===== src/rtl/mostra_sequencia.sv =====
// Sequence display controller: walks a ROM from address 0 up to a latched limit,
// lighting each element for T_ACESO cycles followed by T_APAGADO dark cycles.
module mostra_sequencia #(
    parameter int unsigned T_ACESO   = 1000,
    parameter int unsigned T_APAGADO = 500
) (
    input  logic       clock,
    input  logic       reset,
    input  logic       iniciar,
    input  logic [3:0] limite,
    input  logic [3:0] dado,
    output logic [3:0] endereco,
    output logic [3:0] leds,
    output logic       ocupado,
    output logic       pronto,
    output logic [3:0] db_estado
);

    typedef enum logic [3:0] {
        StOcioso  = 4'd0,
        StPrepara = 4'd1,
        StAcende  = 4'd2,
        StApaga   = 4'd3,
        StFim     = 4'd4
    } state_e;

    localparam logic [11:0] AcesoLast   = 12'(T_ACESO - 1);
    localparam logic [11:0] ApagadoLast = 12'(T_APAGADO - 1);

    state_e      state_q, state_d;
    logic [11:0] timer_q, timer_d;
    logic [3:0]  end_q, end_d;
    logic [3:0]  lim_q, lim_d;
    logic [3:0]  leds_q, leds_d;
    logic        pronto_q, pronto_d;

    // State and datapath registers, all cleared asynchronously by reset.
    always_ff @(posedge clock or posedge reset) begin
        if (reset) begin
            state_q  <= StOcioso;
            timer_q  <= 12'd0;
            end_q    <= 4'd0;
            lim_q    <= 4'd0;
            leds_q   <= 4'd0;
            pronto_q <= 1'b0;
        end else begin
            state_q  <= state_d;
            timer_q  <= timer_d;
            end_q    <= end_d;
            lim_q    <= lim_d;
            leds_q   <= leds_d;
            pronto_q <= pronto_d;
        end
    end

    // Next-state logic; pronto is set on the transition into StFim so it is high
    // exactly during the single StFim cycle.
    always_comb begin
        state_d  = state_q;
        timer_d  = timer_q;
        end_d    = end_q;
        lim_d    = lim_q;
        leds_d   = leds_q;
        pronto_d = 1'b0;
        case (state_q)
            StOcioso: begin
                leds_d = 4'd0;
                if (iniciar) begin
                    lim_d   = limite;
                    end_d   = 4'd0;
                    timer_d = 12'd0;
                    state_d = StPrepara;
                end
            end
            StPrepara: begin
                // ROM output for end_q has settled during this cycle.
                leds_d  = dado;
                timer_d = 12'd0;
                state_d = StAcende;
            end
            StAcende: begin
                if (timer_q == AcesoLast) begin
                    timer_d = 12'd0;
                    leds_d  = 4'd0;
                    state_d = StApaga;
                end else begin
                    timer_d = timer_q + 12'd1;
                end
            end
            StApaga: begin
                if (timer_q == ApagadoLast) begin
                    timer_d = 12'd0;
                    if (end_q == lim_q) begin
                        state_d  = StFim;
                        pronto_d = 1'b1;
                    end else begin
                        end_d   = end_q + 4'd1;
                        state_d = StPrepara;
                    end
                end else begin
                    timer_d = timer_q + 12'd1;
                end
            end
            StFim: begin
                state_d = StOcioso;
            end
            default: begin
                state_d = StOcioso;
                timer_d = 12'd0;
                leds_d  = 4'd0;
            end
        endcase
    end

    // Outputs come straight from registers; ocupado decodes the state register only.
    always_comb begin
        endereco  = end_q;
        leds      = leds_q;
        pronto    = pronto_q;
        db_estado = state_q;
        ocupado   = (state_q == StPrepara) || (state_q == StAcende) || (state_q == StApaga);
    end

endmodule


===== config.mk =====
export PLATFORM = ihp-sg13g2
export DESIGN_NAME = mostra_sequencia
export DESIGN_NICKNAME = d
export VERILOG_FILES = /design/src/rtl/mostra_sequencia.sv
export SDC_FILE = /design/constraint.sdc
export NUM_CORES = 1
export LEC_CHECK = 0
export BUFFER_PORTS_ARGS = -buffer_cell sg13g2_buf_1
export CAP_MARGIN = 20
export CORE_MARGIN = 17
export CORE_UTILIZATION = 33
export DETAILED_ROUTE_END_ITERATION = 10
export GPL_ROUTABILITY_DRIVEN = 0
export PLACE_DENSITY_LB_ADDON = 0.3
export SYNTH_ARGS = -nofsm -noshare
export SYNTH_HDL_FRONTEND = slang
export SYNTH_SLANG_ARGS = --single-unit

===== constraint.sdc =====
create_clock -name clock -period 1.8 [get_ports clock]
set_clock_uncertainty 0.2 [all_clocks]
set_input_delay 0.27 -clock clock [delete_from_list [all_inputs] [get_ports clock]]
set_output_delay 0.27 -clock clock [all_outputs]
set_load 0.02 [all_outputs]

; ---- Yosys cells after proc, flatten, opt, wreduce, memory -nomap -nowiden
; Cells that the tools add are included.
[totals]
register_bits = 29
input_bits = 11
output_inout_bits = 14
[op_classes]
addsub = 2
eq_ne = 11
n_mux = 18
bitwise_logic = 2
reduce_logical = 10
[op_table]
columns = op, n
row1 = 12-bit case mux with 4 select lines, 1
row2 = 12-bit two-way mux, 3
row3 = 4-bit two-way mux, 7
row4 = 4-bit case mux with 4 select lines, 1
row5 = 12-bit by 1-bit adder with 12-bit output (second input constant), 1
row6 = 12-bit by 10-bit == test with 1-bit output (second input constant), 1
row7 = 12-bit by 9-bit == test with 1-bit output (second input constant), 1
row8 = 4-bit case mux with 3 select lines, 1
row9 = 4-bit by 2-bit == test with 1-bit output (second input constant), 2
row10 = 2-bit != test (second input constant), 4
row11 = 4-bit case mux with 2 select lines, 1
row12 = 2-bit AND reduction, 3
row13 = 4-bit by 1-bit adder with 4-bit output (second input constant), 1
row14 = 4-bit by 1-bit == test with 1-bit output (second input constant), 1
row15 = 4-bit by 3-bit == test with 1-bit output (second input constant), 1
row16 = 4-bit == test, 1
row17 = 4-bit logical NOT, 1
row18 = 4-bit AND reduction, 1
row19 = 1-bit two-way mux, 3
row20 = 3-bit two-way mux, 1
row21 = 3-bit AND reduction, 1
row22 = 1-bit logical OR, 2
row23 = 1-bit inverter, 2
row24 = 2-bit nonzero test, 1
row25 = 2-bit OR reduction, 1

; ---- Depth between registers and ports, before layout
; Gate-level depths: netlist of the first run.
[logic_depth]
word_depth = 4
mapped_depth = 7
depth_no_buf = 5

; ---- Least setup slack after synthesis of the first run
; Ideal clock, no wire load.
[synth_path]
kind = register to register
from = register timer_q[6]
to = register timer_q[3]
setup_ns = 0.139
arrival_ns = 1.099
slack_ns = 0.362
path_stages_with_launch = 6
synth_period_minus_slack_ns = 1.438
cell_sequence = dfrbpq_1 > nand4_1 > nor4_2 > nand2_1 > a221oi_1 > a21oi_1
[synth_between]
elab_chain_len = 3
[synth_rtl]
columns = element, line_no
row1 = "start, declared", 31  ; logic [11:0] timer_q, timer_d;
row2 = "start signal, assigned", 48  ; timer_q <= timer_d;
row3 = 12-bit by 9-bit == test with 1-bit output / 12-bit by 10-bit == test with 1-bit output (equally long branches), "91, 82"
row4 = 12-bit two-way mux (on tied branches), "91, 82"
row5 = 12-bit case mux with 4 select lines *, 65  ; case (state_q)
; Every way passes the cells marked *; elsewhere a longest branch is shown, timed or not.
; A chain may end at the register's enable or synchronous reset.

; ---- Final worst setup path of the first run
[layout_path]
from = register timer_q[6]
to = register timer_q[8]
[layout_between]
elab_chain_len = 3
[layout_rtl]
columns = element, line_no
row1 = "12-bit by 1-bit adder with 12-bit output, or another cell as far along", "87, 101"
row2 = 12-bit two-way mux (on tied branches), "91, 82"
row3 = 12-bit case mux with 4 select lines *, 65
; Marks and branches as above.

==> results of run 1 <==
-- how the worst min path moves through the flow --
| stage | endpoint |
|---|---|
| 2_1_floorplan | timer_q[1] |
| 3_3_place_gp | leds[1] |
| 3_5_place_dp | leds[0] |
| 4_1_cts | lim_q[0] |
| 5_1_grt | leds[3] |
| 6_report | lim_q[0] |
-- tightest hold or removal path, cell delays in order --
cell and delay (ns):
buf_1 0.05, nand2_1 0.03, o21ai_1 0.04
-- registers in the layout, summed over array words and instances (netlist names) --
| name | count |
|---|---|
| db_estado | 3 |
| timer_q | 12 |
| pronto | 1 |
| lim_q | 4 |
| leds | 4 |
| endereco | 4 |
-- cell type report --
cell class / count / share of cell area [%]
multi-input combinational: 129 / 42.2
timing repair buffer: 32 / 8.19
tie: 1 / 0.237
inverter: 12 / 2.14
clock buffer: 5 / 2.37
sequential: 28 / 44.9
-- per-layer routing --
metal   vias up  global-route usage (%)
Metal1      695                       -
Metal2      561                    10.4
Metal3       24                    7.19
Metal4        0                       0
Metal5        -                       0
-- per-stage QoR --
step | std cells | setup slack (ns) | total power [mW]
6_report | 207 | 0.243 | 1.07
5_1_grt | 207 | 0.101 | 1.11
4_1_cts | 207 | 0.254 | 1.08
3_5_place_dp | 202 | 0.260 | 0.858
3_3_place_gp | 202 | 0.328 | 0.858
2_1_floorplan | 174 | 0.362 | 0.845
-- power breakdown --
part / switching [mW] / internal, mW / total [mW]
clock network: 0.123 / 0.103 / 0.226
logic: 0.0163 / 0.00924 / 0.0256
registers: 0.00107 / 0.820 / 0.821
-- cell families (layout without fill, tap and decap cells) --
kind of cell	after synthesis	in the layout	synth area share, %
compound gates	35	35	12.3
simple gates	83	83	28.0
buf+inv	16	49	3.41
flops	28	28	49.6
other cells	1	1	0.263
mux	5	5	3.28
xor+xnor	6	6	3.15
-- synth_stat cells --
master / number
a221oi_1: 1
a21o_1: 4
buf_1: 4
nor2b_1: 1
o21ai_1: 19
nor4_1: 5
mux2_1: 5
nand4_1: 4
dfrbpq_1: 28
nand2_1: 21
nand3_1: 8
xor2_1: 4
nor4_2: 1
xnor2_1: 2
or4_1: 2
or2_1: 3
a22oi_1: 1
a21oi_1: 10
nand2_2: 1
nand2b_1: 3
and4_1: 2
and2_1: 4
tielo: 1
nand3b_1: 2
inv_1: 12
and3_1: 2
nor2_1: 11
or3_1: 2
nor3_1: 10
nor2b_2: 1
==> impl_metrics.json, run 1 <==
{
  "holdWs_ns": 0.0253,
  "max_stage_delay_ns": 0.25,
  "drtIter0Drc": 107,
  "cts_tree": "done",
  "clockBufferDepth": 2,
  "crit_chain": "nand4_1 > nor4_2 > a21oi_1 > nor2_1 > o21ai_1",
  "synth_top_area_share_pct": 49.6,
  "syn-num-nets": 185,
  "overflow": 0,
  "r2r_slack_ns": 0.24,
  "finalHoldViolCount": 0,
  "numCtsBuffers": 5,
  "first_global_vias": 1308,
  "wl_um": 4740,
  "cts.clk_slew.worst_paths_ns": 0.05,
  "ff_latch_area_sq_um": 1370,
  "grt_max_degree": 9,
  "clock_tree.htree_level_count": 2,
  "fill_cells": 520,
  "cts_resized": 0,
  "p_per_area_nw_per_um2": 351,
  "fin_nets": 220,
  "dr.pass1.iters": 4,
  "multiInputGateArea_sq_um": 1290,
  "synth_cell_types": 30,
  "fmax_mhz": 642,
  "grt_pass1_wl_um": 7750,
  "peakVddDrop_v": 0.00164,
  "crit_cells": 5,
  "slew_viol_final": 0,
  "regToRegEndpoint": "timer_q[8]",
  "drc_errors": 0,
  "syn_area_sq_um": 2760,
  "reg2reg_from": "timer_q[6]",
  "ff2ff_path_depth": 5,
  "wl_per_cell_um": 22.9,
  "row_count": 23,
  "antenna_found_initial": 0,
  "io_buffer_count": 23,
  "p_leak_nw": 311,
  "tap_cells": 0,
  "final_common_cell": "buf_1",
  "dr_wl_metal3_um": 2220,
  "drv_fanout": 0,
  "drtAntennaViolNets": 0,
  "fin_tns_setup_ns": 0,
  "initial_core_util_pct": 34.9,
  "wl_metal4_um": 120,
  "cts_root_buffer": "buf_4",
  "outcome": "complete, no violations",
  "min_from": "limite[0]",
  "relSlewSlack_pct": 88.5,
  "area_delta_synth_final_pct": 10.6,
  "holdPathStages": 3,
  "synth-seq-cells": 28,
  "fin_crit_ns": 1.56,
  "layout-drive-gt1-share_pct": 4.83,
  "chipHeight_um": 126,
  "fin_crit_sh_pct": 86.5,
  "vias_per_cell": 6.18,
  "grt_usage_pct": 4.31,
  "crit_arrival_ns": 1.44,
  "num_vias": 1280,
  "worst_pin_slew_ns": 0.287,
  "io_pins": 25,
  "die_w_um": 126,
  "postCtsHoldBufs": 0,
  "synth_seq_area_share_pct": 49.6,
  "place_hpwl_um": 3730,
  "synth.avg_cell_area_sq_um": 15.9,
  "netlist_instances": 174,
  "rsz0062_at_grt": "false",
  "setup_violations": 0,
  "crit_path_start": "timer_q[6]",
  "detailed_place.area_sq_um": 2980,
  "min_path_type": "input port to flip-flop",
  "crit_path_end_kind": "flip-flop",
  "finish.utilization_pct": 38.6,
  "core_area_sq_um": 7930,
  "cts_sinks": 28,
  "start_kind": "flip-flop",
  "cp_max_fo": 7,
  "synth_area_leaders": "dfrbpq_1 50%, o21ai_1 6.2%, nand2_1 5.5%",
  "yosysWarningCount": 1,
  "routed.top_layer": "Metal4",
  "diodes": 0,
  "critical-path-top-delay-family": "simple AND/OR/NAND/NOR gates",
  "required_ns": 1.68,
  "insertion_delay_ns": 0.20,
  "cts_setup_buffers": 0,
  "design_area_sq_um": 3060,
  "maxCapViolations": 0,
  "die_area_sq_um": 15800,
  "crit_slowest_cell": "dfrbpq_1",
  "yosysTopAreaCell": "dfrbpq_1",
  "critical_path_buf_inv_count": 0,
  "drt-metal2-wl_um": 2400,
  "final_cell_mix": "30 x buf_1, 28 x dfrbpq_1, 21 x nand2_1, 19 x o21ai_1, 12 x inv_1",
  "crit_path_end": "timer_q[8]",
  "critPathKind": "flip-flop to flip-flop"
}
(Power assumes the default switching activity.)
==> run 2: changes to the inputs <==
==> constraint.sdc (replaced) <==
create_clock -name clock -period 1.3 [get_ports clock]
set_clock_uncertainty 0.2 [all_clocks]
set_input_delay 0.195 -clock clock [delete_from_list [all_inputs] [get_ports clock]]
set_output_delay 0.195 -clock clock [all_outputs]
set_load 0.02 [all_outputs]
==> run 2 against run 1 <==
Compared with the run above:
- the run now ends with setup timing unresolved
- critical path depth grew 3
- worst setup slack lost 0.31 ns
- global-route usage grew 0.55 points
- total power grew 44%
- die area is the same
- sequential share of layout area shrank 6.6 points
- register-to-register slack lost 0.31 ns
==> impl_metrics.json, run 2 (same netlist as run 1, synthesis figures left out) <==
{
  "outcome": "finished, violations left",
  "violations": "setup timing",
  "layout-drive-gt1-share_pct": 13.4,
  "detailed_place.area_sq_um": 3290,
  "core_area_sq_um": 7930,
  "cts_tree": "done",
  "largest_reg_flops": 12,
  "crit_path_end_kind": "flip-flop",
  "fill_cells": 496,
  "max_stage_delay_ns": 0.19,
  "fin_crit_ns": 1.37,
  "setup_slack_ns": -0.0698,
  "drc_errors": 0,
  "fmax_mhz": 730,
  "fin_nets": 271,
  "final_cell_mix": "66 x buf_1, 23 x dfrbpq_1, 20 x nand2_1, 19 x o21ai_1, 12 x inv_1",
  "crit_chain": "nand4_1 > buf_2 > nor4_2 > buf_2 > buf_1 > nand4_1 > mux2_1 > a21o_1",
  "crit_arrival_ns": 1.26,
  "regMostFlops": "timer_q",
  "num_vias": 1483,
  "dr.pass1.iters": 4,
  "grt_max_degree": 9,
  "cp_max_fo": 4,
  "drt-metal2-wl_um": 2750,
  "setup_violations": 14,
  "die_area_sq_um": 15800,
  "io_buffer_count": 23,
  "cts_root_buffer": "buf_4",
  "finalHoldViolCount": 0,
  "intPower_mw": 1.33,
  "dr_wl_metal3_um": 2520,
  "clkPwrFrac_pct": 22.8,
  "finish.utilization_pct": 45.6,
  "switchingPower_mw": 0.210,
  "drv_fanout": 0,
  "p_per_area_nw_per_um2": 426,
  "swShare_pct": 13.6,
  "vias_per_cell": 5.68,
  "drtAntennaViolNets": 0,
  "pwr-share-seq_pct": 73.8,
  "crit_slowest_cell": "dfrbpq_2",
  "multiInputGateArea_sq_um": 1350,
  "place_hpwl_um": 4130,
  "overflow": 0,
  "first_global_vias": 1548,
  "wl_per_cell_um": 20.5,
  "rsz0062_at_grt": "true",
  "design_area_sq_um": 3610,
  "initial_core_util_pct": 34.9,
  "numCtsBuffers": 5,
  "critPathKind": "flip-flop to flip-flop",
  "insertion_delay_ns": 0.20,
  "start_kind": "flip-flop",
  "worst_pin_slew_ns": 0.311,
  "maxCapViolations": 0,
  "fin_tns_setup_ns": -0.544,
  "grt_usage_pct": 4.85,
  "combPwrFrac_pct": 3.3,
  "slew_viol_final": 0,
  "io_pins": 25,
  "final_common_cell": "buf_1",
  "relSlewSlack_pct": 87.6,
  "ff_latch_area_sq_um": 1380,
  "cts_sinks": 28,
  "min_path_type": "input port to asynchronous set/reset pin",
  "chipHeight_um": 126,
  "antenna_found_initial": 0,
  "grt_pass1_wl_um": 8730,
  "wl_um": 5340,
  "clockBufferDepth": 2,
  "wl_metal4_um": 76,
  "fin_crit_sh_pct": 105,
  "area_delta_synth_final_pct": 30.7,
  "peakVddDrop_v": 0.00225,
  "required_ns": 1.19,
  "p_leak_nw": 283,
  "holdWs_ns": 0.0308,
  "row_count": 23,
  "cts.clk_slew.worst_paths_ns": 0.05,
  "drtIter0Drc": 65,
  "diodes": 0,
  "clock_tree.htree_level_count": 2,
  "tap_cells": 0,
  "die_w_um": 126
}
[run 2: cell types whose count changed in the layout (fill, tap and decap cells not counted), moves of 4 or more]
cell           delta
buf_1            +36
buf_2             +9
dlygate4sd3_1     +8
dfrbpq_1          -5
dfrbpq_2          +5
a21oi_1           -4
a21oi_2           +4
[run 2: routing by layer]
layer | part of all wire (%) | track usage, % | up-vias
Metal1 | - | - | 806
Metal5 | 0 | 0 | -
Metal3 | 47 | 8.46 | 19
Metal4 | 1.4 | 0 | 0
Metal2 | 51 | 11.2 | 658
[run 2: path summary, 6_finish.rpt]
kind                       slack (ns)            to  cells past startpoint       start
min in group clock               0.06  db_estado[0]                      3     iniciar
max in group asynchronous        0.57   endereco[2]                      4       reset
setup / recovery                -0.07   endereco[2]                      8  timer_q[8]
setup reg to reg                -0.07   endereco[2]                      8  timer_q[8]
hold / removal                   0.03   endereco[0]                      2       reset
hold reg to reg                  0.09       leds[1]                      2     leds[1]
[run 2: layout make-up]
class | instances | share of cell area (%)
clock buffer | 8 | 2.61
inverter | 12 | 1.81
multi-input combinational | 129 | 37.3
sequential | 28 | 38.2
tie | 1 | 0.201
timing repair buffer | 83 | 19.8
[run 2: critical path, delay by kind of cell, from the launching register on]
kind | cells | cell delay, ns
AND/OR/NAND/NOR | 3 | 0.31
buffers and inverters | 3 | 0.32
AO/OA/AOI/OAI | 1 | 0.10
multiplexers | 1 | 0.14
flip-flops | 1 | 0.19
[run 2: power groups by stage]
stage / Combinational (mW) / Clock (mW) / Sequential (mW)
after floorplan: 0.0132 / 0 / 1.16
after global placement: 0.0372 / 0 / 1.15
after detailed placement: 0.0377 / 0 / 1.15
after CTS: 0.0522 / 0.364 / 1.14
after global routing: 0.0566 / 0.404 / 1.13
final: 0.0516 / 0.352 / 1.14
[run 2: through the flow]
stage / setup slack (ns) / std cells / total power [mW]
2_1_floorplan: -0.0620 / 174 / 1.17
3_5_place_dp: -0.0839 / 239 / 1.19
3_3_place_gp: -0.0719 / 239 / 1.19
4_1_cts: -0.0797 / 256 / 1.55
5_1_grt: -0.177 / 261 / 1.60
6_report: -0.0698 / 261 / 1.54
[run 2: repair_timing]
| item | CTS | global route |
|---|---|---|
| hold buffers | 8 | 0 |
| pin swaps | 6 | 14 |
| gates cloned | 0 | 0 |
| setup buffers | 2 | 5 |
| endpoints found under the hold margin | 8 | 0 |
| endpoints found under the setup margin | 19 | 22 |
| resized for setup | 9 | 4 |
==> run 3: changes to the inputs <==
--- a/config.mk
+++ b/config.mk
@@ -7,6 +7,8 @@
 export LEC_CHECK = 0
 export BUFFER_PORTS_ARGS = -buffer_cell sg13g2_buf_1
 export CAP_MARGIN = 20
+export CELL_PAD_IN_SITES_DETAIL_PLACEMENT = 2
+export CELL_PAD_IN_SITES_GLOBAL_PLACEMENT = 2
 export CORE_MARGIN = 17
 export CORE_UTILIZATION = 33
 export DETAILED_ROUTE_END_ITERATION = 10
==> run 3 against run 2 <==
Compared with the run above:
- the flow still finishes with violations (setup timing)
- largest power group unchanged
- worst setup slack lost 0.046 ns
- global-route usage is 1.5 points higher
- flip-flop and latch count unchanged
- critical endpoint is now timer_q[6]
- combinational power is 0.8% lower
- non-clock buffer count down 2
- total power down 0.65%
- clock power decreased by 3%
- core utilization rose by 0.34 points
- sequential power about the same
- maximum frequency decreased by 3.3%
==> impl_metrics.json, run 3 (same netlist as run 1, synthesis figures left out) <==
{
  "fin_crit_sh_pct": 109,
  "design_area_sq_um": 3640,
  "num_vias": 1555,
  "final_cell_mix": "60 x buf_1, 23 x dfrbpq_1, 20 x nand2_1, 19 x o21ai_1, 12 x inv_1",
  "cts_root_buffer": "buf_4",
  "regMostFlops": "timer_q",
  "start_kind": "flip-flop",
  "diodes": 0,
  "max_stage_delay_ns": 0.23,
  "required_ns": 1.18,
  "rsz0062_at_grt": "true",
  "fin_crit_ns": 1.42,
  "detailed_place.area_sq_um": 3270,
  "chipHeight_um": 126,
  "critical_path_buf_inv_count": 2,
  "place_hpwl_um": 5440,
  "insertion_delay_ns": 0.20,
  "dr_wl_metal3_um": 2840,
  "wl_metal4_um": 94,
  "crit_path_end": "timer_q[6]",
  "grt_max_degree": 9,
  "fmax_mhz": 706,
  "drt-metal2-wl_um": 4120,
  "wl_um": 7050,
  "reg2reg_from": "timer_q[8]",
  "drtAntennaViolNets": 0,
  "relSlewSlack_pct": 88.2,
  "cts_tree": "done",
  "crit_slowest_cell": "nor4_2",
  "total_power_mw": 1.53,
  "final_common_cell": "buf_1",
  "tap_cells": 0,
  "critPathMostFrequentCell": "buf_1",
  "crit_path_start": "timer_q[8]",
  "setup_slack_ns": -0.116,
  "io_pins": 25,
  "grt_usage_pct": 6.39,
  "clockBufferDepth": 2,
  "finalHoldViolCount": 0,
  "die_area_sq_um": 15800,
  "r2r_slack_ns": -0.12,
  "numCtsBuffers": 5,
  "min_path_type": "flip-flop to flip-flop",
  "vias_per_cell": 6.03,
  "core_area_sq_um": 7930,
  "layout-drive-gt1-share_pct": 17.1,
  "drc_errors": 0,
  "clock_tree.htree_level_count": 2,
  "io_buffer_count": 23,
  "min_from": "leds[1]",
  "antenna_found_initial": 0,
  "finish.utilization_pct": 45.9,
  "crit_chain": "nand4_1 > nor4_2 > buf_1 > a21oi_2 > buf_1 > nor2_2 > o21ai_1",
  "drtIter0Drc": 65,
  "place_inst": 237,
  "regToRegEndpoint": "timer_q[6]",
  "area_delta_synth_final_pct": 31.7,
  "critical-path-top-delay-family": "simple AND/OR/NAND/NOR gates",
  "violations": "setup timing",
  "fin_cells": 258,
  "crit_arrival_ns": 1.29,
  "p_leak_nw": 281,
  "setup_violations": 20,
  "ff2ff_path_depth": 7,
  "crit_path_end_kind": "flip-flop",
  "crit_cells": 7,
  "slew_viol_final": 0,
  "cts.clk_slew.worst_paths_ns": 0.05,
  "grt_pass1_wl_um": 11300,
  "initial_core_util_pct": 34.9,
  "first_global_vias": 1715,
  "largest_reg_flops": 12,
  "maxCapViolations": 0,
  "outcome": "finished, violations left",
  "cp_max_fo": 5,
  "row_count": 23,
  "dr.pass1.iters": 4,
  "peakVddDrop_v": 0.00263,
  "wl_per_cell_um": 27.3,
  "cts_sinks": 28,
  "p_per_area_nw_per_um2": 421,
  "overflow": 0,
  "drv_fanout": 0,
  "fin_nets": 269,
  "critPathKind": "flip-flop to flip-flop",
  "die_w_um": 126,
  "fin_tns_setup_ns": -1.60,
  "worst_pin_slew_ns": 0.296
}
-- run 3: report_power, final --
part | total (mW) | internal (mW) | switching [mW]
combinational | 0.0512 | 0.0243 | 0.0269
sequential | 1.14 | 1.14 | 0.00189
clock | 0.342 | 0.160 | 0.182
total | 1.53 | 1.32 | 0.211
-- run 3: per-layer routing --
layer   GRT usage [%]  share of wire, %  vias up
Metal5              0                 0        -
Metal4          0.331               1.3        0
Metal3           9.28                40       14
Metal2           16.9                58      743
Metal1              -                 -      798
-- run 3: what timing repair did --
item | in CTS | in global routing
endpoints found under the setup margin | 22 | 24
resized for setup | 11 | 9
pin swaps | 16 | 7
setup buffers | 3 | 5
hold buffers | 8 | 0
cloned | 0 | 0
endpoints found under the hold margin | 8 | 0
-- run 3: final cells by class --
| class | instances | area, sq um |
|---|---|---|
| Clock buffer | 7 | 87.1 |
| Inverter | 12 | 65.3 |
| Timing Repair Buffer | 81 | 715 |
| Fill cell | 531 | 4290 |
| Sequential cell | 28 | 1380 |
| Multi-Input combinational cell | 129 | 1380 |
| Tie cell | 1 | 7.26 |
-- run 3: worst min-delay path by stage --
| stage | to | depth (start not counted) |
|---|---|---|
| detailed placement | leds[0] | 2 |
| global placement | leds[1] | 2 |
| floorplan | timer_q[1] | 1 |
| global route | leds[1] | 2 |
| finish | leds[1] | 2 |
| CTS | leds[3] | 2 |
-- run 3: metrics by stage --
step | worst slack [ns] | hold slack (ns)
floorplan | -0.0620 | 0.0827
global placement | -0.0833 | 0.0793
detailed placement | -0.125 | 0.0921
CTS | -0.0820 | 0.111
global route | -0.220 | 0.127
finish | -0.116 | 0.110
-- run 3: worst min-delay path, stage by stage, from the launching register on --
cell	delay (ns)
dfrbpq_1	0.19
inv_1	0.04
o21ai_1	0.05
